===== config.mk =====
export PLATFORM = ihp-sg13g2
export DESIGN_NAME = uop_issue_scheduler
export DESIGN_NICKNAME = d
export VERILOG_FILES = /design/src/rtl/uop_issue_scheduler.sv
export SDC_FILE = /design/constraint.sdc
export NUM_CORES = 1
export LEC_CHECK = 0
export ABC_AREA = 1
export BUFFER_PORTS_ARGS = -buffer_cell sg13g2_buf_1
export CORE_ASPECT_RATIO = 1.5
export CORE_MARGIN = 20
export CORE_UTILIZATION = 50
export CTS_CLUSTER_DIAMETER = 120
export DETAILED_ROUTE_END_ITERATION = 8
export PLACE_DENSITY = 0.82
export SLEW_MARGIN = 25
export SYNTH_ARGS = -nofsm -noshare
export SYNTH_HDL_FRONTEND = slang
export SYNTH_SLANG_ARGS = --single-unit

===== constraint.sdc =====
create_clock -name clk -period 2.35 [get_ports clk]
set_clock_uncertainty 0.1 [all_clocks]
set_input_delay 0.1175 -clock clk [delete_from_list [all_inputs] [get_ports clk]]
set_output_delay 0.1175 -clock clk [all_outputs]
set_load 0.02 [all_outputs]

===== src/rtl/uop_issue_scheduler.sv =====
// One-entry in-order issue stage: routes integer uops to the ALU and multiply uops to a
// pipelined multiplier, resolving RAW/WAW/flag hazards and register-file write-port conflicts.
module uop_issue_scheduler #(
   parameter int MUL_LAT = 4,
   parameter int CNT_W   = 16
) (
   input  logic             clk,
   input  logic             rst,
   input  logic             flush_i,
   input  logic             in_valid_i,
   output logic             in_ready_o,
   input  logic [3:0]       in_class_i,
   input  logic [3:0]       in_cond_i,
   input  logic [3:0]       in_dest_i,
   input  logic             in_wr_dest_i,
   input  logic             in_wr_cpsr_i,
   input  logic [11:0]      in_src_i,
   input  logic [2:0]       in_src_use_i,
   output logic             int_issue_o,
   output logic             mul_issue_o,
   output logic [3:0]       iss_dest_o,
   output logic [11:0]      iss_src_o,
   output logic             mul_wb_o,
   output logic [3:0]       mul_wb_dest_o,
   output logic             drop_o,
   output logic [CNT_W-1:0] stall_cnt_o
);
   localparam logic [3:0] UOP_INTEGER   = 4'd1;
   localparam logic [3:0] UOP_INTEGER_M = 4'd2;
   localparam logic [3:0] COND_AL       = 4'b1110;

   typedef enum logic {IDLE, BUSY} mul_state_e;

   logic             ir_valid_q, ir_valid_d;
   logic [3:0]       ir_class_q, ir_class_d;
   logic [3:0]       ir_cond_q, ir_cond_d;
   logic [3:0]       ir_dest_q, ir_dest_d;
   logic             ir_wr_dest_q, ir_wr_dest_d;
   logic             ir_wr_cpsr_q, ir_wr_cpsr_d;
   logic [11:0]      ir_src_q, ir_src_d;
   logic [2:0]       ir_src_use_q, ir_src_use_d;
   logic [15:0]      sb_q, sb_d;
   logic             cpsr_pend_q, cpsr_pend_d;
   mul_state_e       state_q, state_d;
   logic [3:0]       cnt_q, cnt_d;
   logic [3:0]       mul_dest_q, mul_dest_d;
   logic [CNT_W-1:0] stall_q, stall_d;

   logic [15:0] haz;
   logic        raw, waw, cflag, hazard_free, issue;

   always_ff @(posedge clk or posedge rst) begin
      if (rst) begin
         ir_valid_q   <= 1'b0;
         ir_class_q   <= '0;
         ir_cond_q    <= '0;
         ir_dest_q    <= '0;
         ir_wr_dest_q <= 1'b0;
         ir_wr_cpsr_q <= 1'b0;
         ir_src_q     <= '0;
         ir_src_use_q <= '0;
         sb_q         <= '0;
         cpsr_pend_q  <= 1'b0;
         state_q      <= IDLE;
         cnt_q        <= '0;
         mul_dest_q   <= '0;
         stall_q      <= '0;
      end else begin
         ir_valid_q   <= ir_valid_d;
         ir_class_q   <= ir_class_d;
         ir_cond_q    <= ir_cond_d;
         ir_dest_q    <= ir_dest_d;
         ir_wr_dest_q <= ir_wr_dest_d;
         ir_wr_cpsr_q <= ir_wr_cpsr_d;
         ir_src_q     <= ir_src_d;
         ir_src_use_q <= ir_src_use_d;
         sb_q         <= sb_d;
         cpsr_pend_q  <= cpsr_pend_d;
         state_q      <= state_d;
         cnt_q        <= cnt_d;
         mul_dest_q   <= mul_dest_d;
         stall_q      <= stall_d;
      end
   end

   assign mul_wb_o      = (state_q == BUSY) && (cnt_q == 4'd1);
   assign mul_wb_dest_o = mul_dest_q;

   // A register completing this cycle is bypassed, so it no longer blocks readers or writers.
   assign haz = sb_q & ~(mul_wb_o ? (16'h1 << mul_dest_q) : 16'h0);

   assign raw = (ir_src_use_q[0] && haz[ir_src_q[3:0]])  ||
                (ir_src_use_q[1] && haz[ir_src_q[7:4]])  ||
                (ir_src_use_q[2] && haz[ir_src_q[11:8]]);
   assign waw         = ir_wr_dest_q && haz[ir_dest_q];
   assign cflag       = (ir_cond_q != COND_AL) && cpsr_pend_q;
   assign hazard_free = ir_valid_q && !raw && !waw && !cflag;

   assign int_issue_o = hazard_free && (ir_class_q == UOP_INTEGER) && (cnt_q != 4'd2);
   assign mul_issue_o = hazard_free && (ir_class_q == UOP_INTEGER_M) &&
                        ((state_q == IDLE) || (cnt_q == 4'd1));
   assign drop_o      = ir_valid_q && (ir_class_q != UOP_INTEGER) && (ir_class_q != UOP_INTEGER_M);
   assign issue       = int_issue_o || mul_issue_o;
   assign in_ready_o  = !ir_valid_q || issue || drop_o;
   assign iss_dest_o  = ir_dest_q;
   assign iss_src_o   = ir_src_q;
   assign stall_cnt_o = stall_q;

   always_comb begin
      ir_valid_d   = ir_valid_q;
      ir_class_d   = ir_class_q;
      ir_cond_d    = ir_cond_q;
      ir_dest_d    = ir_dest_q;
      ir_wr_dest_d = ir_wr_dest_q;
      ir_wr_cpsr_d = ir_wr_cpsr_q;
      ir_src_d     = ir_src_q;
      ir_src_use_d = ir_src_use_q;
      if (flush_i) begin
         ir_valid_d = 1'b0;
      end else if (in_valid_i && in_ready_o) begin
         ir_valid_d   = 1'b1;
         ir_class_d   = in_class_i;
         ir_cond_d    = in_cond_i;
         ir_dest_d    = in_dest_i;
         ir_wr_dest_d = in_wr_dest_i;
         ir_wr_cpsr_d = in_wr_cpsr_i;
         ir_src_d     = in_src_i;
         ir_src_use_d = in_src_use_i;
      end else if (issue || drop_o) begin
         ir_valid_d = 1'b0;
      end

      cpsr_pend_d = !flush_i && int_issue_o && ir_wr_cpsr_q;

      stall_d = stall_q;
      if (ir_valid_q && !issue && !drop_o && !flush_i && !(&stall_q))
         stall_d = stall_q + 1'b1;
   end

   // Multiplier tracking: a back-to-back issue in the completion cycle reloads the counter.
   always_comb begin
      state_d    = state_q;
      cnt_d      = cnt_q;
      mul_dest_d = mul_dest_q;
      sb_d       = sb_q;
      if (mul_issue_o) begin
         if (mul_wb_o)
            sb_d[mul_dest_q] = 1'b0;
         if (ir_wr_dest_q)
            sb_d[ir_dest_q] = 1'b1;
         state_d    = BUSY;
         cnt_d      = 4'(MUL_LAT);
         mul_dest_d = ir_dest_q;
      end else if (state_q == BUSY) begin
         cnt_d = cnt_q - 4'd1;
         if (cnt_q == 4'd1) begin
            state_d          = IDLE;
            sb_d[mul_dest_q] = 1'b0;
         end
      end
   end
endmodule


==> run summary, run 1 <==
The total number of vias was 4,997; the highest achievable clock rate was 0.4338 GHz. The well-tap cell count was 0; the DRC marker count from the first detailed-route iteration was 527. Summed over all cells, the static leakage comes to 410.6 nW. The fraction of final layout cells sized beyond drive strength 1 is 16.03%.

The die width was 144.9 µm. After detailed routing, the number of remaining DRC violations is 0. The biggest area consumer among synthesized cells is sg13g2_dfrbpq_1.

The launching element type of the critical path was a register. Traced cell by cell, the critical path runs through buf_1 -> nor2_2 -> nand3_1 -> nand2_1 -> nand2_2 -> nand2_1 -> nand2_1 -> nor2_1 -> nor2b_1 -> nor2_1 -> nand2_2 -> a21oi_2 -> nand2_2 -> nor2_2 -> nand2_2 -> nand3_1 -> buf_8 -> buf_4 -> buf_8. The via count of the first global-routing pass was 4,645; the clock sink count was 72.

The fraction of the yosys area taken by sequential cells was 42.77%. The logs give 0 for the final-report max-slew violation count and 1 for the number of max-fanout violations in the final report. Measured against its own limit, the worst slew margin works out to 87.13%.

The tools report the critical path endpoint category as an output pin. The run gives 28,580 µm² as the area enclosed by the die boundary. The repair_antennas step left the layout with diodes totalling 0. Broken down by cell family, the worst path's largest delay share belongs to simple AND/OR/NAND/NOR gates. For the hold slack, the log shows 0.02077 ns. Entering global routing, the biggest net connects 17 pins. For this run, the post-layout net count is 813.

Clock tree synthesis inserted a total of 17 buffers. Ranked by instance count, the synthesized netlist is headed by 186 x sg13g2_nand2_1, 124 x sg13g2_nand3_1, 72 x sg13g2_dfrbpq_1. The data required time of the critical path is 2.13 ns, and the number of buffers on the longest clock path is 2. Counting stages on the worst path, the most repeated cell is sg13g2_nand2_2.

The library cell with the highest instance count after synthesis was sg13g2_nand2_1. The core region is 15,820 µm². The first-pass GRT wire length is 30,970 µm, and the largest fanout on the critical path is 7. For the area of the mapped netlist, the log shows 8246 µm².

Critical path start-end classification: register to output pin. The number of hold violations in the final report came out at 0. The cell at the root of the clock tree is sg13g2_buf_8. Measured on the finished design, the core utilization comes to 66.03%.

The critical path contains buffers and inverters numbering 4 combined. The run gives 52.12% as the effective utilization at floorplan. The proportion of netlist area held by the largest area contributor came out at 42.77%. Among all stages on the critical path, the largest delay is contributed by sg13g2_dfrbpq_2. The logs give 0 for the count of max-cap constraint violations and 15,020 µm for the placed wire-length estimate. The cell count after synthesis came out at 610. Setup repair after global routing could not meet its margin everywhere. The placed instances occupy a cell area of 8798 µm².

The run finished, with violations left. The share of the clock period used by the worst path after layout was 98.09%; the initial antenna violation count was 0. The overall overflow remaining after global route came out at 0.

The clock reaches the later pin of the worst-skew pair after 0.30 ns. In this run the core area contains 40 standard-cell rows. The tools report the maximum VDD drop as 0.004934 V. In this design, the stage delay of the slowest critical-path cell is 0.22 ns. Clock-pin slew was measured on the worst setup and hold paths at 0.03 ns. Synthesis instantiated 29 different standard cells from the library. In this run the remaining antenna-violating nets after routing total 0.

The first TritonRoute pass finished after 5 iterations. The final reports fail on fanout limit. The average wire length per cell after detail routing is 26.29 µm. From synthesis to final layout, the design area changed by 26.69%. The post-route cell area came out at 10,450 µm². Among all flip-flop cells after synthesis, the most frequent one is sg13g2_dfrbpq_1.

The routed design could run at a clock period as short as 2.305 ns. The logs give 0 for the setup-violating endpoint count in the final report and 1 for the total number of yosys warnings. The power density over cell area was 423.0 nW/µm²; the total wire length was 20,670 µm. Yosys attributes the largest share of cell area to sg13g2_dfrbpq_1 43%, sg13g2_nand2_1 16%, sg13g2_nand3_1 14%. The routability congestion estimate from global placement was 0.5486; the depth of the CTS H-tree was 4.

TritonCTS built the clock tree. The number of nets produced by synthesis came out at 643. For the count of boundary I/O pins, the log shows 74.

In this run the tool buffered the top-level ports with 73 buffer cells. Classification of the worst-slack hold path: primary input to asynchronous set/reset pin. Vertical die dimension: 197.3 µm. The global router's overall resource usage came out at 9.665%. Using the TritonRoute via totals, the vias-per-cell ratio works out to 6.358. The signal arrival time at the worst endpoint was 2.09 ns.

At the pin with the least slew margin, the transition time is 0.3226 ns. In this run, synthesis produced a sequential element count of 72. After synthesis, the mean cell area works out to 13.52 µm².
==> worst register-to-register path, stage delays in order (launching register included) <==
cell,delay (ns)
sg13g2_dfrbpq_2,0.22
sg13g2_buf_1,0.10
sg13g2_nor2_2,0.10
sg13g2_nand3_1,0.12
sg13g2_nand2_1,0.10
sg13g2_nand2_2,0.09
sg13g2_nand2_1,0.05
sg13g2_nand2_1,0.06
sg13g2_nor2_1,0.07
sg13g2_nor2b_1,0.05
sg13g2_nor2_1,0.08
sg13g2_nand2_2,0.07
sg13g2_a21oi_2,0.07
sg13g2_nand2_2,0.06
sg13g2_nor2_2,0.10
sg13g2_nand2_2,0.08
sg13g2_nand3_1,0.09
sg13g2_buf_8,0.10
sg13g2_buf_1,0.07
sg13g2_buf_1,0.15
sg13g2_nand3_1,0.13
sg13g2_nand2_1,0.08
==> through the flow <==
| step | power, mW | TNS (ns) | cells | setup WS, ns |
|---|---|---|---|---|
| 2_1_floorplan | 2.625 | 0 | 610 | 0.3224 |
| 3_3_place_gp | 2.810 | 0 | 705 | 0.1065 |
| 3_5_place_dp | 2.842 | -0.04637 | 705 | -0.01747 |
| 4_1_cts | 4.341 | 0 | 766 | 0.006233 |
| 5_1_grt | 4.579 | -0.5068 | 786 | -0.06926 |
| 6_report | 4.420 | 0 | 786 | 0.04493 |
==> report_power, final <==
group	switching [mW]	total (mW)	internal [mW]
logic	0.564	0.902	0.337
registers	0.161	2.06	1.90
clock network	0.427	1.45	1.03
==> sequential cells by signal, indices dropped and copies added, names as in the netlist, 3 cells and up <==
register and flops:
sb_q 16, stall_cnt_o 16, iss_src_o 12, cnt_q 4, ir_class_q 4, ir_cond_q 4
iss_dest_o 4, mul_wb_dest_o 4, ir_src_use_q 3
==> cell type report <==
cell class / instances / area [µm²]
Multi-Input combinational cell: 463 / 4151
Inverter: 44 / 252.2
Sequential cell: 72 / 3542
Clock inverter: 8 / 43.55
Clock buffer: 17 / 749.3
Fill cell: 779 / 5374
Timing Repair Buffer: 182 / 1709
==> repair_timing <==
| item | 4_1_cts | 5_1_grt |
|---|---|---|
| pin swaps | 3 | 20 |
| endpoints found under the hold margin | 32 | 0 |
| gates cloned | 0 | 0 |
| setup buffers | 5 | 21 |
| gates resized for setup | 6 | 39 |
| setup endpoints to repair | 22 | 55 |
| hold buffers | 31 | 0 |
==> logic make-up after synthesis <==
kind of cell | count (synthesis) | share of synthesized area, %
AND/OR/NAND/NOR | 417 | 43.08
buffers and inverters | 75 | 7.921
flip-flops | 72 | 42.77
AO/OA/AOI/OAI | 31 | 3.586
XOR/XNOR | 15 | 2.640
==> cell usage in the layout (no fill, tap or decap) <==
master,count
sg13g2_nand2_1,166
sg13g2_buf_1,128
sg13g2_nand3_1,124
sg13g2_dfrbpq_1,64
sg13g2_nand2_2,56
sg13g2_inv_1,49
sg13g2_dlygate4sd3_1,31
sg13g2_o21ai_1,24
sg13g2_nor2_1,19
sg13g2_nand4_1,17
sg13g2_buf_16,16
sg13g2_buf_2,16
sg13g2_nor2_2,8
sg13g2_nor3_1,8
sg13g2_xor2_1,8
sg13g2_dfrbpq_2,8
sg13g2_nor2b_2,7
sg13g2_xnor2_1,7
sg13g2_nor2b_1,4
sg13g2_a21oi_1,4
sg13g2_buf_8,4
sg13g2_buf_4,4
sg13g2_inv_4,2
sg13g2_a21oi_2,2
sg13g2_nand2b_1,2
sg13g2_inv_2,1
sg13g2_nand2b_2,1
sg13g2_a21o_1,1
sg13g2_nor4_1,1
sg13g2_and2_1,1
sg13g2_nor3_2,1
sg13g2_and3_1,1
sg13g2_or2_1,1
==> worst paths after layout <==
path / to / startpoint / slack (ns) / cells past startpoint
worst min-delay path: iss_dest_o[2] / rst / 0.02 / 2
worst max-delay path: in_ready_o / mul_wb_dest_o[1] / 0.04 / 19
worst max register to register: ir_src_use_q[0] / mul_wb_dest_o[1] / 0.08 / 21
worst min register to register: cpsr_pend_q / ir_wr_cpsr_q / 0.19 / 1
min in group clk: cpsr_pend_q / ir_wr_cpsr_q / 0.19 / 1
max in group asynchronous: ir_cond_q[0] / rst / 1.44 / 5
==> metal layers <==
metal	wire, µm	GRT usage, %	share of wire, %	vias to the layer above
Metal5	15	0	0.073	-
Metal2	10690	26.69	52	2269
Metal4	2499	1.754	12	5
Metal3	7460	12.32	36	334
Metal1	-	-	-	2389
(Power assumes the default switching activity.)
==> run 2: changes to the inputs <==
- ABC_AREA: 1 -> default
- GPL_TIMING_DRIVEN: default -> 0
- PLACE_DENSITY: 0.82 -> 0.83
==> run 2 against run 1 <==
  * Die area is 4.0% lower
  * The run ends with fanout limit, setup timing unresolved
  * Clock power hardly changed
  * Largest power group unchanged
  * Via count is 7.1% lower
  * Critical endpoint is now mul_issue_o
  * Highest routed layer unchanged
  * Critical path depth is 6 lower
  * Combinational power is 47% higher
  * Wire length is 1.0% higher
  * Sequential share of layout area is 0.92 points lower
  * Non-clock buffer count is 35 higher
==> run summary, run 2 <==
The largest total area in the synthesized netlist belongs to sg13g2_dfrbpq_1. TritonCTS built the clock tree. The launching element of the worst setup path is cnt_q[1]. Final hold analysis gives a worst-case slack of 0.06901 ns. The most common cell after layout, fill and taps aside was sg13g2_buf_1. The total number of vias came out at 4,642.

The maximum VDD drop was 0.008039 V. The synthesized netlist devotes 8.912% of its cell area to compound gates. Measured on the finished design, the core utilization comes to 71.47%. The multi-input combinational cells in the finished layout cover a total of 3790 µm².

Category of cells accounting for the largest share of critical-path delay: buffers and inverters. Synthesis produced 472 cells. After synthesis, the largest family of logic cells by area is simple AND/OR/NAND/NOR gates.

Share of the clock period used by the worst path after layout: 103.4%. The library cells used most frequently in the layout, excluding fill and tap cells, are 143 x sg13g2_buf_1, 67 x sg13g2_dfrbpq_1, 40 x sg13g2_nand2_1. The run gives 0 as the initial antenna violation count. The later pin in the worst-skew pair is clocked with a latency of 0.30 ns. The xor and xnor fraction of the mapped netlist area was 2.972%. In this run the remaining antenna-violating nets after routing total 0. After clock tree synthesis, the clock-pin slew on the worst setup and hold paths is 0.03 ns. The number of hold violations in the final report is 0, and the synthesis-stage register bit count is 72. In this run the cell area of the synthesized design comes to 7815 µm². Global routing used 10.56% of the available tracks. In the global route stage, Metal3 resource usage came out at 12.75%.

STA classifies the critical path startpoint as a register. The reg-to-reg startpoint was cnt_q[1]. The run gives 31,380 µm as the first-pass GRT wire length.

Ranked by total cell area, the synthesized netlist is headed by sg13g2_dfrbpq_1 45%, sg13g2_mux2_1 8.4%, sg13g2_nand2_1 3.8%. The commonest cells after synthesis are 72 x sg13g2_dfrbpq_1, 41 x sg13g2_nand2_1, 36 x sg13g2_mux2_1. By instance count, the cell type seen most on the critical path is sg13g2_buf_8. The worst setup path is of the register to output pin kind.

The first detailed-routing pass ran for 5 iterations. The slew at the pin closest to its max-slew limit was 0.3196 ns; the number of placed instances, taps included was 578. The tools report the core area as 15,000 µm². The classification of the worst-slack hold path was primary input to register. At the worst endpoint, the required time is 2.13 ns. The die width is 142.1 µm, and the effective utilization at floorplan is 52.09%. The signal arrival time at the worst endpoint is 2.21 ns, and the fraction of final layout cells sized beyond drive strength 1 is 11.95%. The tools report the number of fill cells as 602.

Setup repair after global routing could not meet its margin everywhere. The worst setup path is captured at an output pin. The logs give 0 for the overall overflow remaining after global route and 678 for the non-filler instance count after layout.

The final-report max-slew violation count came out at 0. The signal on the critical path passes through nand3b_1 -> buf_4 -> buf_8 -> buf_8 -> nand3b_1 -> buf_1 -> a21oi_1 -> o21ai_1 -> a221oi_1 -> and4_2 -> buf_8 -> buf_8 -> buf_8. Buffers inserted during clock tree synthesis total 17.

Counting every sink on the clock net gives 72. For the via count of the first global-routing pass, the log shows 4,403. The via density per instance is 6.847. The post-layout worst setup margin was -0.07944 ns; the vertical die dimension was 193.1 µm. The layout overhead on the synthesized area is 37.20%. After layout, the minimum clock period comes to 2.429 ns. The logs give 3536 µm² for the flip-flop and latch area and 17 for the pin count of the biggest net entering global routing. The count of boundary I/O pins is 74.

The global routing stage identified its most utilized layer as Metal2. The run gives 4 as the depth of the CTS H-tree. At the end of routability-driven placement, the weighted congestion stood at 0.5614. The worst pin sits at a relative slew slack of 87.26%. The proportion of netlist area held by the largest area contributor came out at 45.14%.

After synthesis, the netlist uses 32 different library cells. The number of max-fanout violations in the final report was 1; the final net count was 705. The share of synthesized area spent on multiplexers is 8.359%. The number of buffers and inverters on the critical path is 7, and the fraction of the yosys area taken by sequential cells is 45.14%.

After detailed routing, the average wire length per cell comes to 30.79 µm. In the global route stage, Metal2 resource usage came out at 29.15%. In this design, the stage delay of the slowest critical-path cell is 0.26 ns. The number of nets in the synthesized netlist is 505.

Dividing total power by cell area gives a power density of 461.2 nW/µm². The checks that failed: fanout limit, setup timing. The run finished, with violations left. Among all flip-flop cells after synthesis, the most frequent one is sg13g2_dfrbpq_1. Count of max-cap constraint violations: 0. The well-tap cell count is 0, and the area enclosed by the die boundary is 27,440 µm². For this design, the slowest cell found on the critical path is sg13g2_nand3b_1.

Among all cell types in the netlist, the one instantiated most often is sg13g2_dfrbpq_1. The count of buffers inserted at the top-level ports works out to 73. In this run the worst path has a maximum fanout of 8. Setup violations remaining at the end of the flow were counted as 30. Derived from the worst setup path, the maximum achievable clock frequency is 0.4116 GHz. The placed wire-length estimate was 14,900 µm. The worst-case setup slack after placement is -0.8224 ns, and the total number of yosys warnings is 1.

The simple-gate area share of the yosys netlist is 27.12%, and the count of standard-cell rows is 39. In the routed design, unresolved DRC markers number 0. The antenna diode instance count was 0; the Metal4 track demand over resource in global routing was 2.664%. For this design the static power due to leakage is 372.1 nW. The total wire length was 20,870 µm.

The worst hold path begins at flush_i. The total cell area at the placement stage is 8584 µm². Each instance of the synthesized netlist takes up on average 16.56 µm².

For this block, the initial DRC count from the detailed router was 472. Summing all non-filler instances in the final layout gives an area of 10,720 µm². In this run the deepest clock path goes through 2 buffers.

The cell at the root of the clock tree was sg13g2_buf_8.
[run 2: cell count changes in the layout (fill, tap and decap cells not counted), sizes merged, moves of 20 or more]
cell   previous run  this run
mux2              0        36
inv              52        32
buf             168       200
nand3           124        21
nand2           222        44
[run 2: cell type report]
cell class	instances	area share, %
multi-input cells	340	35.35
flip-flops and latches	72	32.98
repair buffers	188	18.82
clock buffers	17	6.989
plain buffers	29	4.214
inverters	24	1.235
clock inverters	8	0.4062
[run 2: path summary, 6_finish.rpt]
kind	endpoint	slack, ns	cells after the start
setup / recovery	mul_issue_o	-0.08	13
hold / removal	cpsr_pend_q	0.07	3
setup reg to reg	iss_src_o[4]	-0.05	17
hold reg to reg	cpsr_pend_q	0.19	1
max in group asynchronous	stall_cnt_o[5]	1.47	6
min in group asynchronous	sb_q[13]	0.19	4
[run 2: per-layer routing]
metal | up-vias | routed length [µm]
Metal5 | - | 73
Metal4 | 18 | 2800
Metal2 | 2140 | 10710
Metal1 | 2138 | -
Metal3 | 346 | 7287
[run 2: cell families after synthesis]
kind of cell / Yosys count
multiplexers: 36
AO/OA/AOI/OAI: 69
flip-flops: 72
AND/OR/NAND/NOR: 219
buffers and inverters: 60
XOR/XNOR: 16
[run 2: per-stage QoR]
step                total power, mW  setup TNS [ns]
floorplan                     2.861               0
global placement              3.120               0
detailed placement            3.216          -18.89
CTS                           4.869        -0.09242
global route                  5.126          -6.948
finish                        4.945          -1.094
[run 2: power by group]
group / internal (mW) / total [mW] / switching (mW)
Sequential: 2.01 / 2.16 / 0.153
Combinational: 0.643 / 1.33 / 0.689
Clock: 1.03 / 1.45 / 0.426
[run 2: worst reg2reg max path: cells and delay by family, from the launching register on]
kind / cells / stage delay [ns]
mux: 1 / 0.14
buf+inv: 9 / 0.83
compound gates: 4 / 0.50
flops: 1 / 0.18
simple gates: 3 / 0.55
[run 2: what timing repair did]
| action | in CTS | in global routing |
|---|---|---|
| hold buffers | 35 | 0 |
| pin swaps | 24 | 32 |
| setup buffers | 32 | 17 |
| resized for setup | 47 | 24 |
| setup endpoints to repair | 58 | 54 |
| hold endpoints to repair | 30 | 0 |
==> run 3: changes to the inputs <==
- BUFFER_PORTS_ARGS: -buffer_cell sg13g2_buf_1 -> default
- DONT_BUFFER_PORTS: default -> 1
- PLACE_DENSITY: 0.83 -> 0.77
- clock period: 2.35 -> 2.3 ns (I/O delays scaled with it)
==> run 3 against run 2 <==
  * The flow still finishes with violations (fanout limit, setup timing)
  * First-iteration DRC count is 18% lower
  * Via count is 7.1% lower
  * Register-to-register slack worse by 0.07 ns
  * Non-clock buffer count is 75 lower
  * Cell count is 11% lower
  * Worst setup slack worse by 0.042 ns
  * Combinational power is 13% lower
  * Core utilization is 3.4 points lower
  * Sequential power is 7% higher
  * Largest cell class unchanged
==> run summary, run 3 (synthesized netlist as in run 2, its figures left out) <==
Critical path endpoint category: a register. For the hold slack, the log shows 0.06086 ns. TritonCTS built the clock tree. The slew at the pin closest to its max-slew limit came out at 0.2501 ns.

The count of standard-cell rows is 39. The post-layout worst setup margin is -0.1218 ns, and the worst-case setup slack after placement is -0.9416 ns. The logs give 0 for the initial antenna violation count and 0.005624 V for the maximum VDD drop. Net switching fraction of the power: 25.54%. Share of the clock period used by the worst path after layout: 105.3%.

In this run the worst path has a maximum fanout of 8. After detailed routing, the average wire length per cell comes to 33.40 µm. After the first detailed-routing iteration, the DRC count stood at 388. Once layout is complete, the cells apart from fillers number 603. Dividing the detail-routed via count by the number of cells gives 7.154.

The clock-pin slew on the worst setup and hold paths works out to 0.03 ns. Fraction of final layout cells sized beyond drive strength 1: 13.93%. In this run the tool buffered the top-level ports with 0 buffer cells. The core region is 15,000 µm². The time the final worst path needs with I/O delays and setup came out at 2.422 ns. The wire-length estimate of the detail-placed layout is 14,490 µm. Setup violations remaining at the end of the flow were counted as 46. The logs give 1 for the number of max-fanout violations in the final report and 52.09% for the effective utilization at floorplan. The flow inserted 0 tap cells.

In this run the worst hold path is classified as primary input to asynchronous set/reset pin. For the worst setup path, the data required time is 2.38 ns. 0 antenna diodes ended up in the layout.

The clock insertion delay at the later pin of the skew report is 0.30 ns. The power density over cell area is 487.1 nW/µm². Setup repair after global routing could not meet its margin everywhere. Clock tree synthesis found a total of 72 sinks. The critical path is of the register to register type. Headroom to the max-slew limit came out at 90.03%. STA classifies the critical path startpoint as a register. In the final design database the tool counted 630 nets. Leaving out fill and tap cells, the most frequent cell in the layout is sg13g2_buf_1. From bottom edge to top edge, the die measures 193.1 µm.

The run gives 8047 µm² as the total cell area at the placement stage. Once detail routing completed, the nets flagged for antenna violations numbered 0. The area enclosed by the die boundary is 27,440 µm². The tools report the detailed-route DRC error count as 0. Once placement completed, the tool counted placed cells totaling 504.

The logs give 0 for the number of hold violations in the final report and 397.4 nW for the static leakage. The number of buffers on the longest clock path was 2. The tools report the cell at the root of the clock tree as sg13g2_buf_8. The layout overhead on the synthesized area is 30.72%.

The total wire length came out at 20,140 µm. The post-route cell area was 10,220 µm²; the routability congestion estimate from global placement was 0.5374. Before antenna repair, the detailed router went through 5 iterations. The share of total power in combinational logic was 23.4%; the depth of the CTS H-tree was 4. The run gives 2.50 ns as the signal arrival time at the worst endpoint.

Entering global routing, the biggest net connects 17 pins. The first global-routing pass estimated 30,040 µm of wire. The tools report the final-report max-slew violation count as 0.

Measured along the x axis, the die boundary spans 142.1 µm. The run finished, with violations left. The overall overflow remaining after global route is 0. Per report_power, the clock group accounts for 30.0% of the total.

The highest achievable clock rate was 0.4129 GHz; the net switching power was 1.271 mW. TritonCTS created 17 clock buffers. 74 I/O pins were placed. In the layout the commonest cells are 73 x sg13g2_buf_1, 61 x sg13g2_dfrbpq_1, 39 x sg13g2_nand2_1. Count of max-cap constraint violations: 0. Global router's overall resource usage: 10.25%. The internal power was 3.704 mW; the overall power was 4.976 mW. In this run, flip-flops and latches consume 46.6% of the power.

The total number of vias is 4,314, and the via count of the first global-routing pass is 4,150. The checks that failed: fanout limit, setup timing.
run 3: what timing repair did:
item | CTS | global route
gates resized for setup | 54 | 17
pin swaps | 30 | 18
setup endpoints to repair | 70 | 67
setup buffers | 39 | 7
hold endpoints to repair | 33 | 0
gates cloned | 0 | 0
hold buffers | 34 | 0
run 3: power by group through the flow:
stage / clock network, mW / registers, mW / logic (mW)
floorplan: 0 / 2.25 / 0.671
global placement: 0 / 2.33 / 0.799
detailed placement: 0 / 2.33 / 0.876
CTS: 1.51 / 2.32 / 1.11
global route: 1.56 / 2.35 / 1.25
finish: 1.49 / 2.32 / 1.16
run 3: worst max-delay path: stages, from the launching register on:
cell,delay [ns]
sg13g2_dfrbpq_2,0.19
sg13g2_nand3b_1,0.13
sg13g2_buf_4,0.11
sg13g2_buf_8,0.08
sg13g2_buf_8,0.08
sg13g2_or4_1,0.22
sg13g2_a22oi_1,0.13
sg13g2_o21ai_1,0.12
sg13g2_a221oi_1,0.15
sg13g2_and4_1,0.18
sg13g2_and4_1,0.17
sg13g2_buf_8,0.09
sg13g2_o21ai_1,0.08
sg13g2_buf_8,0.11
sg13g2_buf_16,0.08
sg13g2_buf_16,0.07
sg13g2_buf_1,0.08
sg13g2_mux2_1,0.14
run 3: stage by stage:
step	TNS [ns]	utilization [%]
2_1_floorplan	0	-
3_3_place_gp	-1.551	52.09
3_5_place_dp	-25.53	53.64
4_1_cts	-1.287	67.22
5_1_grt	-6.699	68.09
6_report	-3.876	68.09
run 3: final cells by class:
| type | count | area [µm²] |
|---|---|---|
| timing repair buffer | 111 | 1442 |
| fill | 632 | 4786 |
| buffer | 31 | 479.0 |
| sequential | 72 | 3547 |
| multi-input combinational | 340 | 3818 |
| clock inverter | 8 | 43.55 |
| clock buffer | 17 | 749.3 |
| inverter | 24 | 136.1 |
run 3: layer usage:
metal | wire length (µm) | vias to the layer above | global-route usage, % | share of wire [%]
Metal1 | - | 1990 | - | -
Metal2 | 10820 | 2026 | 28.51 | 54
Metal3 | 7154 | 291 | 12.57 | 36
Metal4 | 2088 | 7 | 2.135 | 10
Metal5 | 75 | - | 0 | 0.37
run 3: path summary, 6_finish.rpt:
kind,slack [ns],cells after the start,end,start
worst max-delay path,-0.12,17,iss_src_o[9],cnt_q[1]
worst min-delay path,0.06,2,iss_src_o[3],rst
worst max register to register,-0.12,17,iss_src_o[9],cnt_q[1]
worst min register to register,0.18,1,cpsr_pend_q,ir_wr_cpsr_q
max in group asynchronous,1.46,4,iss_src_o[8],rst
min in group clk,0.18,5,ir_cond_q[3],flush_i
